$ cat src/rtl/expr_eval_pkg.sv
// Shared definitions for the expression evaluator and its character classifier:
// state and pending-operator encodings, ASCII constants and the term multiply.
package expr_eval_pkg;

   typedef enum logic [1:0] {
      S_START = 2'd0,
      S_NUM   = 2'd1,
      S_OP    = 2'd2,
      S_ERR   = 2'd3
   } state_e;

   typedef enum logic {
      PEND_ADD = 1'b0,
      PEND_MUL = 1'b1
   } pend_e;

   localparam logic [7:0] CH_0    = 8'h30;
   localparam logic [7:0] CH_9    = 8'h39;
   localparam logic [7:0] CH_PLUS = 8'h2B;
   localparam logic [7:0] CH_MUL  = 8'h2A;
   localparam logic [7:0] CH_EQ   = 8'h3D;

   // 32x4 unsigned product, truncated to the 32-bit datapath (modulo 2^32).
   function automatic logic [31:0] mul32x4(input logic [31:0] a, input logic [3:0] b);
      return 32'({4'd0, a} * {32'd0, b});
   endfunction

endpackage

$ cat src/rtl/expr_char_class.sv
// Character classifier: decodes one ASCII byte into digit/operator/terminator
// flags and the digit value (zero for non-digits).
module expr_char_class
   import expr_eval_pkg::*;
(
   input  logic [7:0] in_char,
   output logic       is_digit,
   output logic       is_plus,
   output logic       is_mul,
   output logic       is_eq,
   output logic [3:0] digit_val
);

   // ASCII '0'..'9' carry their value in the low nibble.
   always_comb begin
      is_digit = (in_char >= CH_0) && (in_char <= CH_9);
      is_plus  = (in_char == CH_PLUS);
      is_mul   = (in_char == CH_MUL);
      is_eq    = (in_char == CH_EQ);
      if (is_digit) begin
         digit_val = in_char[3:0];
      end else begin
         digit_val = 4'd0;
      end
   end

endmodule

$ cat src/rtl/expr_eval.sv
// Streaming evaluator for single-digit '+'/'*' expressions terminated by '=',
// with '*' binding tighter than '+' and modulo-2^32 unsigned arithmetic.
module expr_eval
   import expr_eval_pkg::*;
(
   input  logic        clk,
   input  logic        clr,
   input  logic [7:0]  in,
   input  logic        in_valid,
   output logic        legal,
   output logic [31:0] value,
   output logic [31:0] result,
   output logic        done,
   output logic        err
);

   logic       is_digit_s;
   logic       is_plus_s;
   logic       is_mul_s;
   logic       is_eq_s;
   logic [3:0] digit_val_s;

   state_e      state_q,  state_d;
   pend_e       pend_q,   pend_d;
   logic [31:0] sum_q,    sum_d;
   logic [31:0] term_q,   term_d;
   logic [31:0] result_q, result_d;
   logic        done_q,   done_d;
   logic        err_q,    err_d;

   expr_char_class u_char_class (
      .in_char   (in),
      .is_digit  (is_digit_s),
      .is_plus   (is_plus_s),
      .is_mul    (is_mul_s),
      .is_eq     (is_eq_s),
      .digit_val (digit_val_s)
   );

   // Next-state logic: sum holds closed '+' terms, term holds the running product.
   always_comb begin
      state_d  = state_q;
      pend_d   = pend_q;
      sum_d    = sum_q;
      term_d   = term_q;
      result_d = result_q;
      done_d   = 1'b0;
      err_d    = 1'b0;
      if (in_valid) begin
         case (state_q)
            S_START: begin
               if (is_digit_s) begin
                  term_d  = {28'd0, digit_val_s};
                  sum_d   = 32'd0;
                  state_d = S_NUM;
               end else if (is_eq_s) begin
                  done_d  = 1'b1;
                  err_d   = 1'b1;
                  state_d = S_START;
               end else begin
                  state_d = S_START;
               end
            end
            S_NUM: begin
               if (is_plus_s) begin
                  sum_d   = sum_q + term_q;
                  pend_d  = PEND_ADD;
                  state_d = S_OP;
               end else if (is_mul_s) begin
                  pend_d  = PEND_MUL;
                  state_d = S_OP;
               end else if (is_eq_s) begin
                  result_d = sum_q + term_q;
                  done_d   = 1'b1;
                  err_d    = 1'b0;
                  sum_d    = 32'd0;
                  term_d   = 32'd0;
                  state_d  = S_START;
               end else begin
                  state_d = S_ERR;
               end
            end
            S_OP: begin
               if (is_digit_s) begin
                  if (pend_q == PEND_MUL) begin
                     term_d = mul32x4(term_q, digit_val_s);
                  end else begin
                     term_d = {28'd0, digit_val_s};
                  end
                  state_d = S_NUM;
               end else if (is_eq_s) begin
                  done_d  = 1'b1;
                  err_d   = 1'b1;
                  state_d = S_START;
               end else begin
                  state_d = S_ERR;
               end
            end
            S_ERR: begin
               if (is_eq_s) begin
                  done_d  = 1'b1;
                  err_d   = 1'b1;
                  state_d = S_START;
               end else begin
                  state_d = S_ERR;
               end
            end
            default: begin
               state_d = S_START;
            end
         endcase
      end else begin
         state_d = state_q;
      end
   end

   // State and output registers; clr discards any partial expression at once.
   always_ff @(posedge clk or posedge clr) begin
      if (clr) begin
         state_q  <= S_START;
         pend_q   <= PEND_ADD;
         sum_q    <= 32'd0;
         term_q   <= 32'd0;
         result_q <= 32'd0;
         done_q   <= 1'b0;
         err_q    <= 1'b0;
      end else begin
         state_q  <= state_d;
         pend_q   <= pend_d;
         sum_q    <= sum_d;
         term_q   <= term_d;
         result_q <= result_d;
         done_q   <= done_d;
         err_q    <= err_d;
      end
   end

   assign legal  = (state_q == S_NUM);
   assign value  = sum_q + term_q;
   assign result = result_q;
   assign done   = done_q;
   assign err    = err_q;

endmodule

$ cat config.mk
export PLATFORM = ihp-sg13g2
export DESIGN_NAME = expr_eval
export DESIGN_NICKNAME = d
export VERILOG_FILES = /design/src/rtl/expr_eval_pkg.sv /design/src/rtl/expr_char_class.sv /design/src/rtl/expr_eval.sv
export SDC_FILE = /design/constraint.sdc
export NUM_CORES = 1
export LEC_CHECK = 0
export ABC_AREA = 1
export BUFFER_PORTS_ARGS = -buffer_cell sg13g2_buf_2
export CORE_UTILIZATION = 50
export CTS_BUF_LIST = sg13g2_buf_8
export DETAILED_ROUTE_END_ITERATION = 16
export PLACE_DENSITY = 0.68
export SYNTH_ARGS = -nofsm -noshare
export SYNTH_HDL_FRONTEND = slang
export SYNTH_SLANG_ARGS = --single-unit
$ cat constraint.sdc
create_clock -name clk -period 4.2 [get_ports clk]
set_input_delay 0.42 -clock clk [delete_from_list [all_inputs] [get_ports clk]]
set_output_delay 0.42 -clock clk [all_outputs]
set_load 0.02 [all_outputs]
* Word level (Yosys, flattened, before mapping)
Cells that the tools add are included. Widths: inputs -> output; s select.
Storage, ports and cells: flip-flop bits (word level) 101, bits of input ports 11, output and inout bits 67, word-level logic and storage cells 63
Cells by class: add/sub/neg operators 1, $mul 1, order comparisons 2, eq/ne operators 13, multiplexer cells 27, bitwise logic cells 2, reductions and logical operators 10
Operators with widths (count):
- $mux 32 | 8
- $pmux 32 s3 | 1
- $pmux 32 s2 | 1
- $add 32x32->32 | 1
- $mul 32x4->32 | 1
- $eq 8x6->1 const B | 3
- $reduce_and 5->1 | 2
- $mux 1 | 9
- $ge 8x6->1 const B | 1
- $le 8x6->1 const B | 1
- $mux 2 | 4
- $ne 2x2->1 const B | 4
- $pmux 2 s4 | 1
- $reduce_and 7->1 | 1
- $pmux 1 s3 | 2
- $eq 2x2->1 const B | 2
- $mux 4 | 1
- $reduce_bool 2->1 | 2
- $ne 3x1->1 const B | 1
- $ne 3x3->1 const B | 1
- $reduce_and 3->1 | 1
- $reduce_bool 3->1 | 1
- $eq 2x1->1 const B | 1
- $logic_not 2->1 | 1
- 4 further kinds | 5

* Depth between registers and ports, before layout
Gate-level depths: netlist (run 1).
depth after elaboration 7, mapped depth 47, mapped depth without buffers 46

* Hierarchy
Synthesis (run 1) repeated with hierarchy kept, for this count alone.
Unflattened totals: cells, all modules 1435, area total of the unflattened synthesis 16610.3 um2
Modules (own cells, without submodules):
- expr_eval | instances 1, cells an instance 1411, area an instance 16418.0 um2, sequential area each 4947.9 um2
- expr_char_class | instances 1, cells an instance 24, area an instance 192.3 um2, sequential area each 0.0 um2

* Worst setup path after synthesis (run 1)
Ideal clock, no wire load.
path type input -> register, start input in[6], end register term_q[30], library setup time 0.118 ns, data arrival time 3.083 ns, required time 4.082 ns, slack 0.999 ns, cell stages on the path 38, buffers on the path 2, path through nor2_2 > nand2_2 > nor2b_1 > buf_2 > nand2_2 > nor2_2 > buf_8 > inv_2 > o21ai_1 > xnor2_1 > xnor2_1 > xor2_1 > nand2b_2 > and2_2 > nand3_1 > nand2b_2 > nand3_1 > nand2_2 > (+2 left out) > nand3_1 > nand2_2 > nand4_1 > nand2_2 > nand3_1 > nand2_2 > nand2_2 > nand2_2 > nand2_2 > nand2_2 > nand2_2 > nand2_2 > nand2_2 > nand2_2 > nand2_2 > nand3_1 > nand3_1 > nand2_2
Between the ends: word-level cells in the longest chain between the ends 7, elaborated cells between the ends (all ways) 17, classes of those cells mul (1); order compare (2); eq/ne (8); mux (4); reduce/logical (2)
RTL lines:
- start: declaration | line expr_eval.sv:8 | input logic [7:0] in,
- $ge 8x6->1 or $le 8x6->1 (tied branches) | line expr_char_class.sv:16 | is_digit = (in_char >= CH_0) && (in_char <= CH_9);
- $logic_and 1x1->1 | line expr_char_class.sv:16
- $mux 4 | line expr_char_class.sv:20 | if (is_digit) begin
- $mul 32x4->32 | line expr_eval_pkg.sv:25 | return 32'({4'd0, a} * {32'd0, b});
- $mux 32 | line expr_eval.sv:85 | if (pend_q == PEND_MUL) begin
- $mux 32 | line expr_eval.sv:84 | if (is_digit_s) begin
- $pmux 32 s3 | line expr_eval.sv:50 | case (state_q)
- end signal: assignment | line expr_eval.sv:131 | term_q <= term_d;
- end: declaration | line expr_eval.sv:26 | logic [31:0] term_q, term_d;
Several ways; a longest one is shown, not always the timed one. The select of a mux whose other input is x is not followed. A chain may end at the register's enable or synchronous reset.

* Final worst setup path (run 1)
start register term_q[1], end output value[31]
Between the ends: word-level cells in the longest chain between the ends 1
RTL lines:
- $add 32x32->32 | line expr_eval.sv:139 | assign value = sum_q + term_q;
- end: declaration | line expr_eval.sv:11 | output logic [31:0] value,
Every way passes these cells.

==> results.md, run 1 <==
Route:
- After detailed routing, the average wire length per cell comes to 20.8 microns.
- In the routed design, unresolved DRC markers number 0.
- Across all layers, the routed design uses 8747 vias.
- The number of antenna-violating nets in the routed design is 0.
- Using the TritonRoute via totals, the vias-per-cell ratio works out to 5.68.
- The final wirelength is 32000 microns.
- For this run, the detailed router's first-pass iteration total came to 4.
- The sum of Metal4 wire segment lengths after detailed routing is 848 microns.
- The initial detailed-routing violation count is 412.
- The routed length on Metal2 is 16900 microns.
- The routed wire length on Metal3 is 14300 microns.

Timing:
- Setup repair after global routing could not meet its margin everywhere.
- The max-slew violation count is 0.
- Based on the critical path, the design can be clocked at up to 257 MHz.
- The final cycle utilization of the critical path is 92.5%.
- The final-layout worst hold slack is 0.289 ns.
- The number of max-fanout violations in the final report is 1.
- The number of hold violations in the final report is 0.
- For the pin with the worst max-slew slack, the measured transition is 0.478 ns.
- The remaining max-slew budget at the tightest pin is 80.9%.
- The smallest clock period supported by the final layout is computed as 3.89 ns.
- Between clock sinks in the finished design, the worst skew comes to 0.0161 ns.
- Setup violations remaining at the end of the flow were counted as 0.

Global route:
- The global-route wire length before repair is 50900 microns.
- The initial antenna violation count is 0.
- In the global route stage, overall resource usage came out at 9.35%.
- After global routing the overflow that remains totals 0.
- The number of global-route vias before repair is 8605.
- The pin count of the biggest net entering global routing is 17.

Critical path:
- The slowest stage of the critical path belongs to the cell sg13g2_dfrbpq_2.
- The worst register-to-register path begins at term_q[1].
- On the worst path, the slowest cell contributes a delay of 0.20 ns.
- The endpoint of the worst register-to-register path is result[31].
- In this run the worst path has a maximum fanout of 4.
- For the worst setup path, the data required time is 3.78 ns.
- Data arrives at the worst endpoint at 3.47 ns.
- STA classifies the critical path startpoint as a register.
- The path depth of the worst reg2reg path is 38.
- STA classifies the critical path endpoint as an output pin.
- For flop-to-flop paths, the worst setup slack is 0.73 ns.
- The dominant cell type by count on the critical path is sg13g2_nand3_1.
- The critical path is of the reg -> out type.

Floorplan:
- The die covers 0.0454 sq mm.
- The placement row count is 46.
- The horizontal die dimension is 213 microns.
- During tapcell insertion the tool placed 0 well taps.
- Pin placement for this block handled 78 I/O pins.
- The die boundary height is 213 microns.
- Once the floorplan was initialized, standard cells occupied 51.4% of the core.
- The total area inside the core boundary comes to 0.0309 sq mm.

Cells and area:
- The final design utilization is 56.1%.
- The layout has 1865 filler cells.
- The post-route netlist has 12.3% of its cells at a drive strength greater than 1.
- After the last flow step, the layout net total stands at 1542.
- The synthesis-to-finish area growth is 9.11%.
- The repair_antennas step left the layout with diodes totalling 0.

Worst hold path:
- The worst min-delay path category is reg -> reg.
- The worst hold path terminates at result[2].
- The number of cells on the worst hold path is 2.
- The worst hold path begins at result[2].

Clock network:
- The worst-case clock buffer depth is 2.
- The number of hold buffers added after CTS was 0.
- CTS placed an instance of sg13g2_buf_8 at the clock tree root.
- CTS built an H-tree with a depth of 4.
- The number of clock buffers added by TritonCTS is 17.
- TritonCTS built the clock tree.
- The number of clock sinks is 101.
- For the worst-skew pair, the clock arrives at the later sink with an insertion delay of 0.25 ns.
- After clock tree synthesis, the clock-pin slew on the worst setup and hold paths is 0.04 ns.

Flow run:
- Across the run, the number of max-cap violations was 0.

Logic synthesis:
- For this run, the leading register cell type out of synthesis is sg13g2_dfrbpq_1.
- Summing every instance area after synthesis gives 0.0159 sq mm.
- Synthesis instantiated 32 different standard cells from the library.
- The average instance area after synthesis is 11.4 sq um.
- The register area share after synthesis is 31.2%.
- The number of instances in the synthesized netlist is 1394.
- The number of nets in the synthesized netlist is 1405.
- The number of warnings reported in the yosys synthesis log is 1.
- The flop and latch count out of synthesis is 101.

Placement:
- Port buffering added 77 buffers.
- The half-perimeter wire length after detailed placement is 26200 microns.
- Routability-driven placement finished with a final weighted congestion of 0.521.

Power and ir drop:
- In this run the static leakage power is 913 nW.
- In this run the power density over the cells is 180 mW/mm^2.
- VDD sags by at most 7.62 mV.

Run status:
- The run finished, with violations left.
- The final reports fail on fanout limit.
-- worst max path at each step --
stage | from | end | slack, ns | depth (start not counted)
final | term_q[1] | value[31] | 0.31 | 36
after global routing | term_q[1] | value[30] | -0.07 | 34
after CTS | term_q[1] | value[31] | 0.12 | 36
after detailed placement | term_q[1] | value[31] | 0.41 | 36
after global placement | term_q[1] | value[31] | 0.46 | 36
after floorplan | in[6] | term_q[30] | 1.0 | 38
-- final cells by class --
cell class	count	area, sq um	area share, %
timing repair buffer	152	1260	7.26
sequential	101	4950	28.6
clock buffer	17	401	2.32
multi-input combinational	1024	9350	54.0
inverter	235	1290	7.44
clock inverter	11	59.9	0.346
-- cells in the mapped netlist, types with 14 or more instances --
library cell	instances	area (sq um)
sg13g2_o21ai_1	98	889
sg13g2_nand3_1	95	862
sg13g2_nor2b_1	47	426
sg13g2_inv_1	230	1250
sg13g2_dfrbpq_1	101	4950
sg13g2_nor2_1	136	987
sg13g2_a22oi_1	31	336
sg13g2_a21o_1	14	178
sg13g2_nand2_2	45	490
sg13g2_nand2_1	315	2290
sg13g2_xor2_1	33	479
sg13g2_nand2b_1	24	218
sg13g2_xnor2_1	26	377
sg13g2_mux2_1	19	345
sg13g2_and2_1	19	172
sg13g2_a21oi_1	61	553
sg13g2_buf_1	24	174
-- metal layers --
| layer | track usage [%] | vias to the layer above | part of all wire [%] |
|---|---|---|---|
| Metal1 | - | 4727 | - |
| Metal2 | 22.8 | 3862 | 53 |
| Metal3 | 15.4 | 158 | 45 |
| Metal4 | 0 | 0 | 2.7 |
| Metal5 | 0 | - | 0 |
-- report_power, final --
group          internal (mW)  total (mW)  switching, mW
clock                  0.304       0.573          0.268
combinational          0.406        1.09          0.685
sequential              1.41        1.46         0.0461
-- kinds of logic after synthesis --
kind of cell / after synthesis / synth area share (%)
buf+inv: 269 / 10.3
compound gates: 206 / 12.5
simple gates: 740 / 38.4
xor+xnor: 59 / 5.40
mux: 19 / 2.17
flops: 101 / 31.2
-- cell usage in the layout, fill, tap and decap left out, drive strengths merged --
cell	instances
a21o	14
a21oi	62
a221oi	1
a22oi	31
and2	20
buf	169
dfrbpq	101
inv	246
mux2	19
nand2	360
nand2b	27
nand3	95
nand3b	7
nand4	12
nor2	147
nor2b	54
nor3	10
o21ai	98
or2	8
xnor2	26
xor2	33
-- critical path: cells and delay by family, from the launching register on --
family                    cells  cell delay [ns]
and+or+nand+nor              32             2.58
AOI/OAI and AO/OA             2             0.22
DFF                           1             0.20
xor gates and xnor gates      1             0.12
buffers and inverters         1             0.08
-- timing repair --
action,4_1_cts,5_1_grt
hold endpoints to repair,0,0
gates resized for setup,0,23
setup buffers,0,25
setup endpoints to repair,0,5
-- flip-flops by register name, indices dropped and copies added (netlist names) --
register and count:
done 1, result 32, pend_q 1, err 1, sum_q 32, term_q 32
state_q 2
-- metrics by stage --
stage                     setup slack (ns)  std cells  TNS, ns  area, sq um  power [mW]
after floorplan                      0.999       1394        0        15900        2.16
after global placement               0.458       1487        0        16600        2.48
after detailed placement             0.414       1487        0        16600        2.49
after CTS                            0.115       1515        0        17000        3.07
after global routing               -0.0726       1540   -0.120        17300        3.30
final                                0.314       1540        0        17300        3.12
(Power assumes the default switching activity.)
==> run 2, diff against run 1 <==
==> constraint.sdc (replaced) <==
create_clock -name clk -period 4.2 [get_ports clk]
set_input_delay 1.05 -clock clk [delete_from_list [all_inputs] [get_ports clk]]
set_output_delay 1.05 -clock clk [all_outputs]
set_load 0.02 [all_outputs]
==> run 2 against run 1 <==
Net effect: the run ends with fanout limit, setup timing unresolved; non-clock buffer count grew 142; power grew 17%; setup slack lost 0.67 ns; via count grew 7.0%.
==> results.md, run 2 (same netlist as run 1, synthesis figures left out) <==
Timing:
- The worst clock skew came to 0.00495 ns (-0.0112 ns).
- The achievable frequency came to 220 MHz (-15%).
- The max-slew violation count is 0 (unchanged).
- The final-layout worst hold slack is 0.287 ns (-0.00197 ns).
- The number of hold violations in the final report came to 0 (unchanged).
- The number of max-fanout violations in the final report is 1 (unchanged).
- Setup repair after global routing could not meet its margin everywhere.
- The shortest period the worst path allows is 4.55 ns (+0.667 ns).
- The transition time of the tightest slew-check pin is 0.416 ns (-0.0620 ns).
- The remaining max-slew budget at the tightest pin is 83.4% (+2.5 points).
- The total setup violations reported at the end of the flow is 8 (+8).
- The final worst slack is -0.354 ns (-0.667 ns).
- The final cycle utilization of the critical path came to 108% (+16 points).

Floorplan:
- The count of boundary I/O pins is 78 (unchanged).
- The die area is 0.0454 sq mm (unchanged).
- The die boundary height was 213 microns (unchanged).
- The starting utilization of the core area is 51.4% (unchanged).
- The area inside the core boundary is 0.0309 sq mm (unchanged).
- The placement row count is 46 (unchanged).
- The horizontal die dimension is 213 microns (unchanged).
- The number of well-tap cells placed is 0 (unchanged).

Critical path:
- The biggest fanout along the worst timing path is 3 (-1).
- The maximum cell stage delay along the critical path is 0.19 ns (about the same).
- STA classifies the critical path startpoint as a register.
- The buffer and inverter count on the worst path is 2 (+1).
- The critical path class is reg -> out.
- The critical path arrival came to 3.50 ns (+0.03 ns).
- The data required time at the worst endpoint is 3.15 ns (-0.63 ns).
- The critical-path cell with the highest stage delay is sg13g2_dfrbpq_2.
- The category of cells accounting for the largest share of critical-path delay is simple AND/OR/NAND/NOR gates.
- The worst setup path is captured at an output pin.
- Among the stages of the critical path, the cell type that occurs most often is sg13g2_nand3_1.

Placement:
- The total placed instance area is 0.0168 sq mm (+1.6%).
- The number of input and output port buffers inserted is 77 (unchanged).
- The routability congestion estimate is 0.518 (-0.65%).
- The placed cell count is 1521 (+2.3%).
- The half-perimeter wire length after detailed placement was 25600 microns (-2.1%).

Run status:
- The run finished, with violations left.
- The checks that failed: fanout limit, setup timing.

Route:
- The count of vias placed by the detailed router came to 9357 (+7.0%).
- The final wirelength is 33500 microns (+4.7%).
- The DRC violation count after routing is 0 (unchanged).
- The number of antenna-violating nets in the routed design is 0 (unchanged).
- The routed length on Metal2 came to 17900 microns (+6.4%).
- The routed via count divided by cell count was 5.56 (-2.1%).
- The routed wire length on Metal3 is 14200 microns (-0.70%).
- The sum of Metal4 wire segment lengths after detailed routing is 1290 microns (+52%).
- The initial detailed-routing violation count is 465 (+13%).
- The first-pass iteration count of the detailed router came to 5 (+1).
- The final routed wire length divided by cell count is 19.9 microns (-4.1%).

Global route:
- The number of global-route vias before repair was 8978 (+4.3%).
- The pin count of the biggest net entering global routing is 17 (unchanged).
- The overall track demand over capacity in global routing came to 9.83% (+0.48 points).
- The global-route wire length before repair is 53500 microns (+5.1%).
- The initial antenna violation count is 0 (unchanged).
- The global route total overflow is 0 (unchanged).

Cells and area:
- The net count of the finished layout is 1684 (+9.2%).
- The total inserted antenna cells is 0 (unchanged).
- The ratio of cells with drive above 1 in the final layout was 12.8% (+0.44 points).
- The synthesis-to-finish area growth is 17.3%.
- In the layout the commonest cells are 297 x sg13g2_nand2_1, 241 x sg13g2_inv_1, 206 x sg13g2_buf_1.
- The count of filler cells inserted in the layout is 1801 (-3.4%).
- The count of placed standard cells in the final layout, fillers left out was 1682 (+9.2%).
- The library cell used most frequently in the layout, excluding fill and tap cells, is sg13g2_nand2_1.
- The total non-filler cell area in the finished layout is 0.0186 sq mm (+7.5%).

Worst hold path:
- In this run the worst hold path is classified as reg -> reg.

Power and ir drop:
- The largest voltage drop on the vdd net is 6.68 mV (-12%).
- The part of the total power dissipated in the clock network is 15.5% (-2.8 points).
- The net switching component of the power was 1.15 mW (+16%).
- The total power divided by cell area is 196 mW/mm^2 (+8.8%).
- The sequential group share of total power is 39.9% (-6.8 points).
- The leakage power total is 844 nW (-7.5%).
- The power after layout is 3.65 mW (+17%).
- The switching power share of the total was 31.6% (-0.39 points).
- The share of total power in combinational logic came to 44.7% (+9.8 points).
- The internal power consumption is 2.50 mW (+18%).

Clock network:
- The number of clock sinks is 101 (unchanged).
- The TritonCTS clock tree is done.
- The number of levels the H-tree was split into is 4 (unchanged).
- The cell at the root of the clock tree is sg13g2_buf_8.
- The number of buffers added by the clock tree synthesis step is 17 (unchanged).
- The clock-pin slew reported for the worst setup and hold paths after clock tree synthesis is 0.03 ns (about the same).
- The source-to-sink clock delay at the later pin of the worst-skew pair is 0.24 ns (about the same).
- The worst-case clock buffer depth is 2 (unchanged).

Flow run:
- The max-capacitance violation count is 0 (unchanged).
run 2: changes by cell type in the layout (fill, tap and decap cells not counted), moves of 4 or more:
cell	before	now
sg13g2_nor2b_2	7	17
sg13g2_buf_8	18	31
sg13g2_buf_2	76	72
sg13g2_nor2b_1	47	37
sg13g2_buf_1	75	206
run 2: worst paths after layout:
path / from / to / slack, ns / cells after the start
max: term_q[1] / value[31] / -0.35 / 38
min: result[4] / result[4] / 0.29 / 2
max reg2reg: term_q[1] / result[17] / 0.41 / 48
min reg2reg: result[4] / result[4] / 0.29 / 2
max in group asynchronous: clr / sum_q[21] / 2.22 / 5
min in group asynchronous: clr / result[9] / 1.10 / 2
run 2: final cells by class:
class | count | area (sq um) | share of cell area [%]
inverter | 235 | 1290 | 6.92
timing repair buffer | 294 | 2510 | 13.5
clock buffer | 17 | 401 | 2.15
multi-input combinational | 1024 | 9410 | 50.5
sequential | 101 | 4950 | 26.6
clock inverter | 11 | 59.9 | 0.322
run 2: timing repair:
item / 4_1_cts / 5_1_grt
pin swaps: 1 / 14
gates resized for setup: 20 / 39
setup endpoints to repair: 5 / 20
setup buffers: 120 / 64
hold buffers: 0 / 0
run 2: per-stage QoR:
stage / util [%] / setup WS [ns] / TNS, ns
after floorplan: - / 0.369 / 0
after global placement: 54.6 / 0.0651 / 0
after detailed placement: 54.6 / -0.0161 / -0.0161
after CTS: 59.2 / -0.220 / -1.39
after global routing: 60.3 / -0.761 / -5.62
final: 60.3 / -0.354 / -1.75
run 2: power by group through the flow:
| stage | clock network (mW) | logic [mW] | registers, mW |
|---|---|---|---|
| after detailed placement | 0 | 1.03 | 1.47 |
| after floorplan | 0 | 0.700 | 1.46 |
| after global routing | 0.609 | 1.80 | 1.46 |
| after global placement | 0 | 1.02 | 1.47 |
| final | 0.564 | 1.63 | 1.46 |
| after CTS | 0.574 | 1.37 | 1.46 |
run 2: per-layer routing:
metal,vias up,part of all wire [%],GRT usage (%)
Metal5,-,0.25,0
Metal4,10,3.9,0.117
Metal3,219,42,15.3
Metal2,4120,54,24.9
Metal1,5008,-,-
run 2: worst reg2reg max path, delay by kind of cell (launching register included):
kind / cells / stage delay (ns)
xor+xnor: 1 / 0.11
buf+inv: 26 / 1.75
simple gates: 17 / 1.25
mux: 1 / 0.09
flops: 1 / 0.19
compound gates: 3 / 0.31
==> run 3, diff against run 2 <==
--- a/config.mk
+++ b/config.mk
@@ -7,6 +7,7 @@
 export LEC_CHECK = 0
 export ABC_AREA = 1
 export BUFFER_PORTS_ARGS = -buffer_cell sg13g2_buf_2
+export CORE_ASPECT_RATIO = 1.1
 export CORE_UTILIZATION = 50
 export CTS_BUF_LIST = sg13g2_buf_8
 export DETAILED_ROUTE_END_ITERATION = 16
==> run 3 against run 2 <==
Net effect: the run still ends with fanout limit, setup timing unresolved; utilization is 0.82 points higher; worst hold slack better by 0.0022 ns; power shrank 1.9%; highest routed layer unchanged; sequential cell count is the same; final area is 3.0% higher.
==> results.md, run 3 (same netlist as run 1, synthesis figures left out) <==
Clock network:
- The clock-pin slew reported for the worst setup and hold paths after clock tree synthesis is 0.03 ns (about the same).
- The source-to-sink clock delay at the later pin of the worst-skew pair is 0.25 ns (about the same).
- The number of levels the H-tree was split into came to 4 (unchanged).
- The number of clock sinks is 101 (unchanged).
- The root buffer cell chosen for the clock tree is sg13g2_buf_8.
- The worst-case clock buffer depth is 2 (unchanged).
- The number of buffers added by the clock tree synthesis step is 17 (unchanged).
- The TritonCTS clock tree is done.

Cells and area:
- The synthesis-to-finish area growth is 20.8%.
- The total inserted antenna cells was 0 (unchanged).
- The most common library cell in the layout ignoring fill and taps is sg13g2_nand2_1.
- The net count of the finished layout was 1772 (+5.2%).
- The ratio of cells with drive above 1 in the final layout is 12.3% (-0.52 points).
- The total non-filler cell area in the finished layout was 0.0192 sq mm (+3.0%).
- Leaving out fill and tap cells, the most frequent cells in the layout are 299 x sg13g2_nand2_1, 289 x sg13g2_buf_1, 241 x sg13g2_inv_1.
- The count of filler cells inserted in the layout is 1798 (-0.17%).

Route:
- The count of vias placed by the detailed router is 9912 (+5.9%).
- The final routed wire length divided by cell count is 20.3 microns (+2.0%).
- The final wirelength is 35900 microns (+7.3%).
- The initial detailed-routing violation count is 499 (+7.3%).
- The first-pass iteration count of the detailed router is 5 (unchanged).
- The DRC violation count after routing is 0 (unchanged).
- The number of antenna-violating nets in the routed design is 0 (unchanged).
- The routed via count divided by cell count is 5.60 (+0.66%).

Timing:
- The number of hold violations in the final report is 0 (unchanged).
- The worst clock skew came to 0.0146 ns (+0.00966 ns).
- The max-slew violation count is 0 (unchanged).
- The total setup violations reported at the end of the flow is 9 (+1).
- The final worst slack is -0.561 ns (-0.208 ns).
- The remaining max-slew budget at the tightest pin is 81.1% (-2.3 points).
- The final cycle utilization of the critical path is 113% (+4.9 points).
- Setup repair after global routing could not meet its margin everywhere.
- The transition time of the tightest slew-check pin is 0.474 ns (+0.0580 ns).
- The shortest period the worst path allows is 4.76 ns (+0.208 ns).
- The number of max-fanout violations in the final report came to 1 (unchanged).
- The achievable frequency is 210 MHz (-4.4%).
- The final-layout worst hold slack was 0.289 ns (+0.00223 ns).

Power and ir drop:
- The sequential group share of total power is 40.7% (+0.8 points).
- The total power divided by cell area is 187 mW/mm^2 (-4.7%).
- The part of the total power dissipated in the clock network is 16.0% (+0.5 points).
- The leakage power total is 848 nW (+0.47%).
- The internal power consumption came to 2.43 mW (-2.8%).
- The largest voltage drop on the vdd net is 11.0 mV (+64%).
- The switching power share of the total came to 32.3% (+0.68 points).
- The net switching component of the power was 1.16 mW (+0.26%).
- The share of total power in combinational logic is 43.3% (-1.4 points).

Critical path:
- The reg2reg setup slack is 0.52 ns (+0.11 ns).
- The biggest fanout along the worst timing path is 3 (unchanged).
- The critical path arrival is 3.71 ns (+0.21 ns).
- The maximum cell stage delay along the critical path is 0.19 ns (about the same).
- STA classifies the critical path endpoint as an output pin.
- The dominant cell type by count on the critical path is sg13g2_buf_1.
- The critical-path cell with the highest stage delay is sg13g2_dfrbpq_2.
- The type of origin of the critical path is a register.
- The data required time at the worst endpoint was 3.15 ns (about the same).
- The worst setup path is of the reg -> out kind.

Global route:
- The number of global-route vias before repair is 9586 (+6.8%).
- The global-route wire length before repair is 57400 microns (+7.2%).
- The initial antenna violation count was 0 (unchanged).
- The overall track demand over capacity in global routing is 10.6% (+0.79 points).
- The global route total overflow is 0 (unchanged).
- The pin count of the biggest net entering global routing came to 17 (unchanged).

Floorplan:
- The count of boundary I/O pins is 78 (unchanged).
- The number of well-tap cells placed came to 0 (unchanged).
- The placement row count is 49 (+6.5%).
- The area inside the core boundary was 0.0314 sq mm (+1.6%).
- The die boundary height is 222 microns (+4.1%).
- The starting utilization of the core area is 50.6% (-0.82 points).
- The horizontal die dimension is 205 microns (-3.9%).
- The die area is 0.0454 sq mm (about the same).

Placement:
- The routability congestion estimate was 0.504 (-2.6%).
- The total placed instance area is 0.0173 sq mm (+2.8%).
- The number of input and output port buffers inserted was 77 (unchanged).
- The worst setup slack after placement is -0.0505 ns (-0.0344 ns).
- The half-perimeter wire length after detailed placement is 26500 microns (+3.4%).

Run status:
- The final reports fail on fanout limit, setup timing.
- The flow ran to the end, but the final reports show violations.

Worst hold path:
- The tightest min-delay check is of the reg -> reg type.

Flow run:
- The max-capacitance violation count is 0 (unchanged).
run 3: worst max-delay path, delay by kind of cell (launching register included):
| family | cells | cell delay, ns |
|---|---|---|
| buf+inv | 28 | 2.00 |
| simple gates | 9 | 0.83 |
| compound gates | 3 | 0.32 |
| flops | 1 | 0.19 |
| xor+xnor | 1 | 0.12 |
run 3: cell type report:
cell class	count	area, sq um	area share (%)
Multi-Input combinational cell	1024	9390	49.0
Sequential cell	101	4950	25.8
Timing Repair Buffer	382	3080	16.1
Inverter	235	1290	6.72
Clock buffer	17	401	2.09
Clock inverter	11	59.9	0.312
run 3: timing repair:
item                                    in CTS  in global routing
resized for setup                           10                 42
setup buffers                              136                103
hold buffers                                 0                  0
pin swaps                                    4                 20
endpoints found under the setup margin       4                 15
run 3: per-stage QoR:
step                util (%)  total power [mW]  instances  setup TNS, ns
floorplan                  -              2.16       1394              0
global placement        55.2              2.48       1584              0
detailed placement      55.2              2.49       1584        -0.0505
CTS                     59.9              3.31       1748          -1.43
global route            61.1              3.79       1770          -6.23
finish                  61.1              3.58       1770          -2.94
run 3: worst paths after layout:
check,cells past startpoint,startpoint,endpoint
setup / recovery,41,term_q[1],value[10]
hold / removal,2,result[4],result[4]
setup reg to reg,42,term_q[1],sum_q[10]
hold reg to reg,2,result[4],result[4]
max in group asynchronous,5,clr,result[13]
min in group asynchronous,2,clr,result[27]
run 3: metal layers:
metal / vias up / track usage (%) / wire length [microns]
Metal4: 4 / 0.446 / 2110
Metal5: - / 0 / 24
Metal1: 5182 / - / -
Metal2: 4400 / 27.4 / 19100
Metal3: 326 / 16.0 / 14700
run 3: power by group through the flow:
stage | logic (mW) | clock network (mW) | registers, mW
floorplan | 0.700 | 0 | 1.46
global placement | 1.01 | 0 | 1.47
detailed placement | 1.02 | 0 | 1.47
CTS | 1.27 | 0.581 | 1.46
global route | 1.70 | 0.619 | 1.47
finish | 1.55 | 0.574 | 1.46
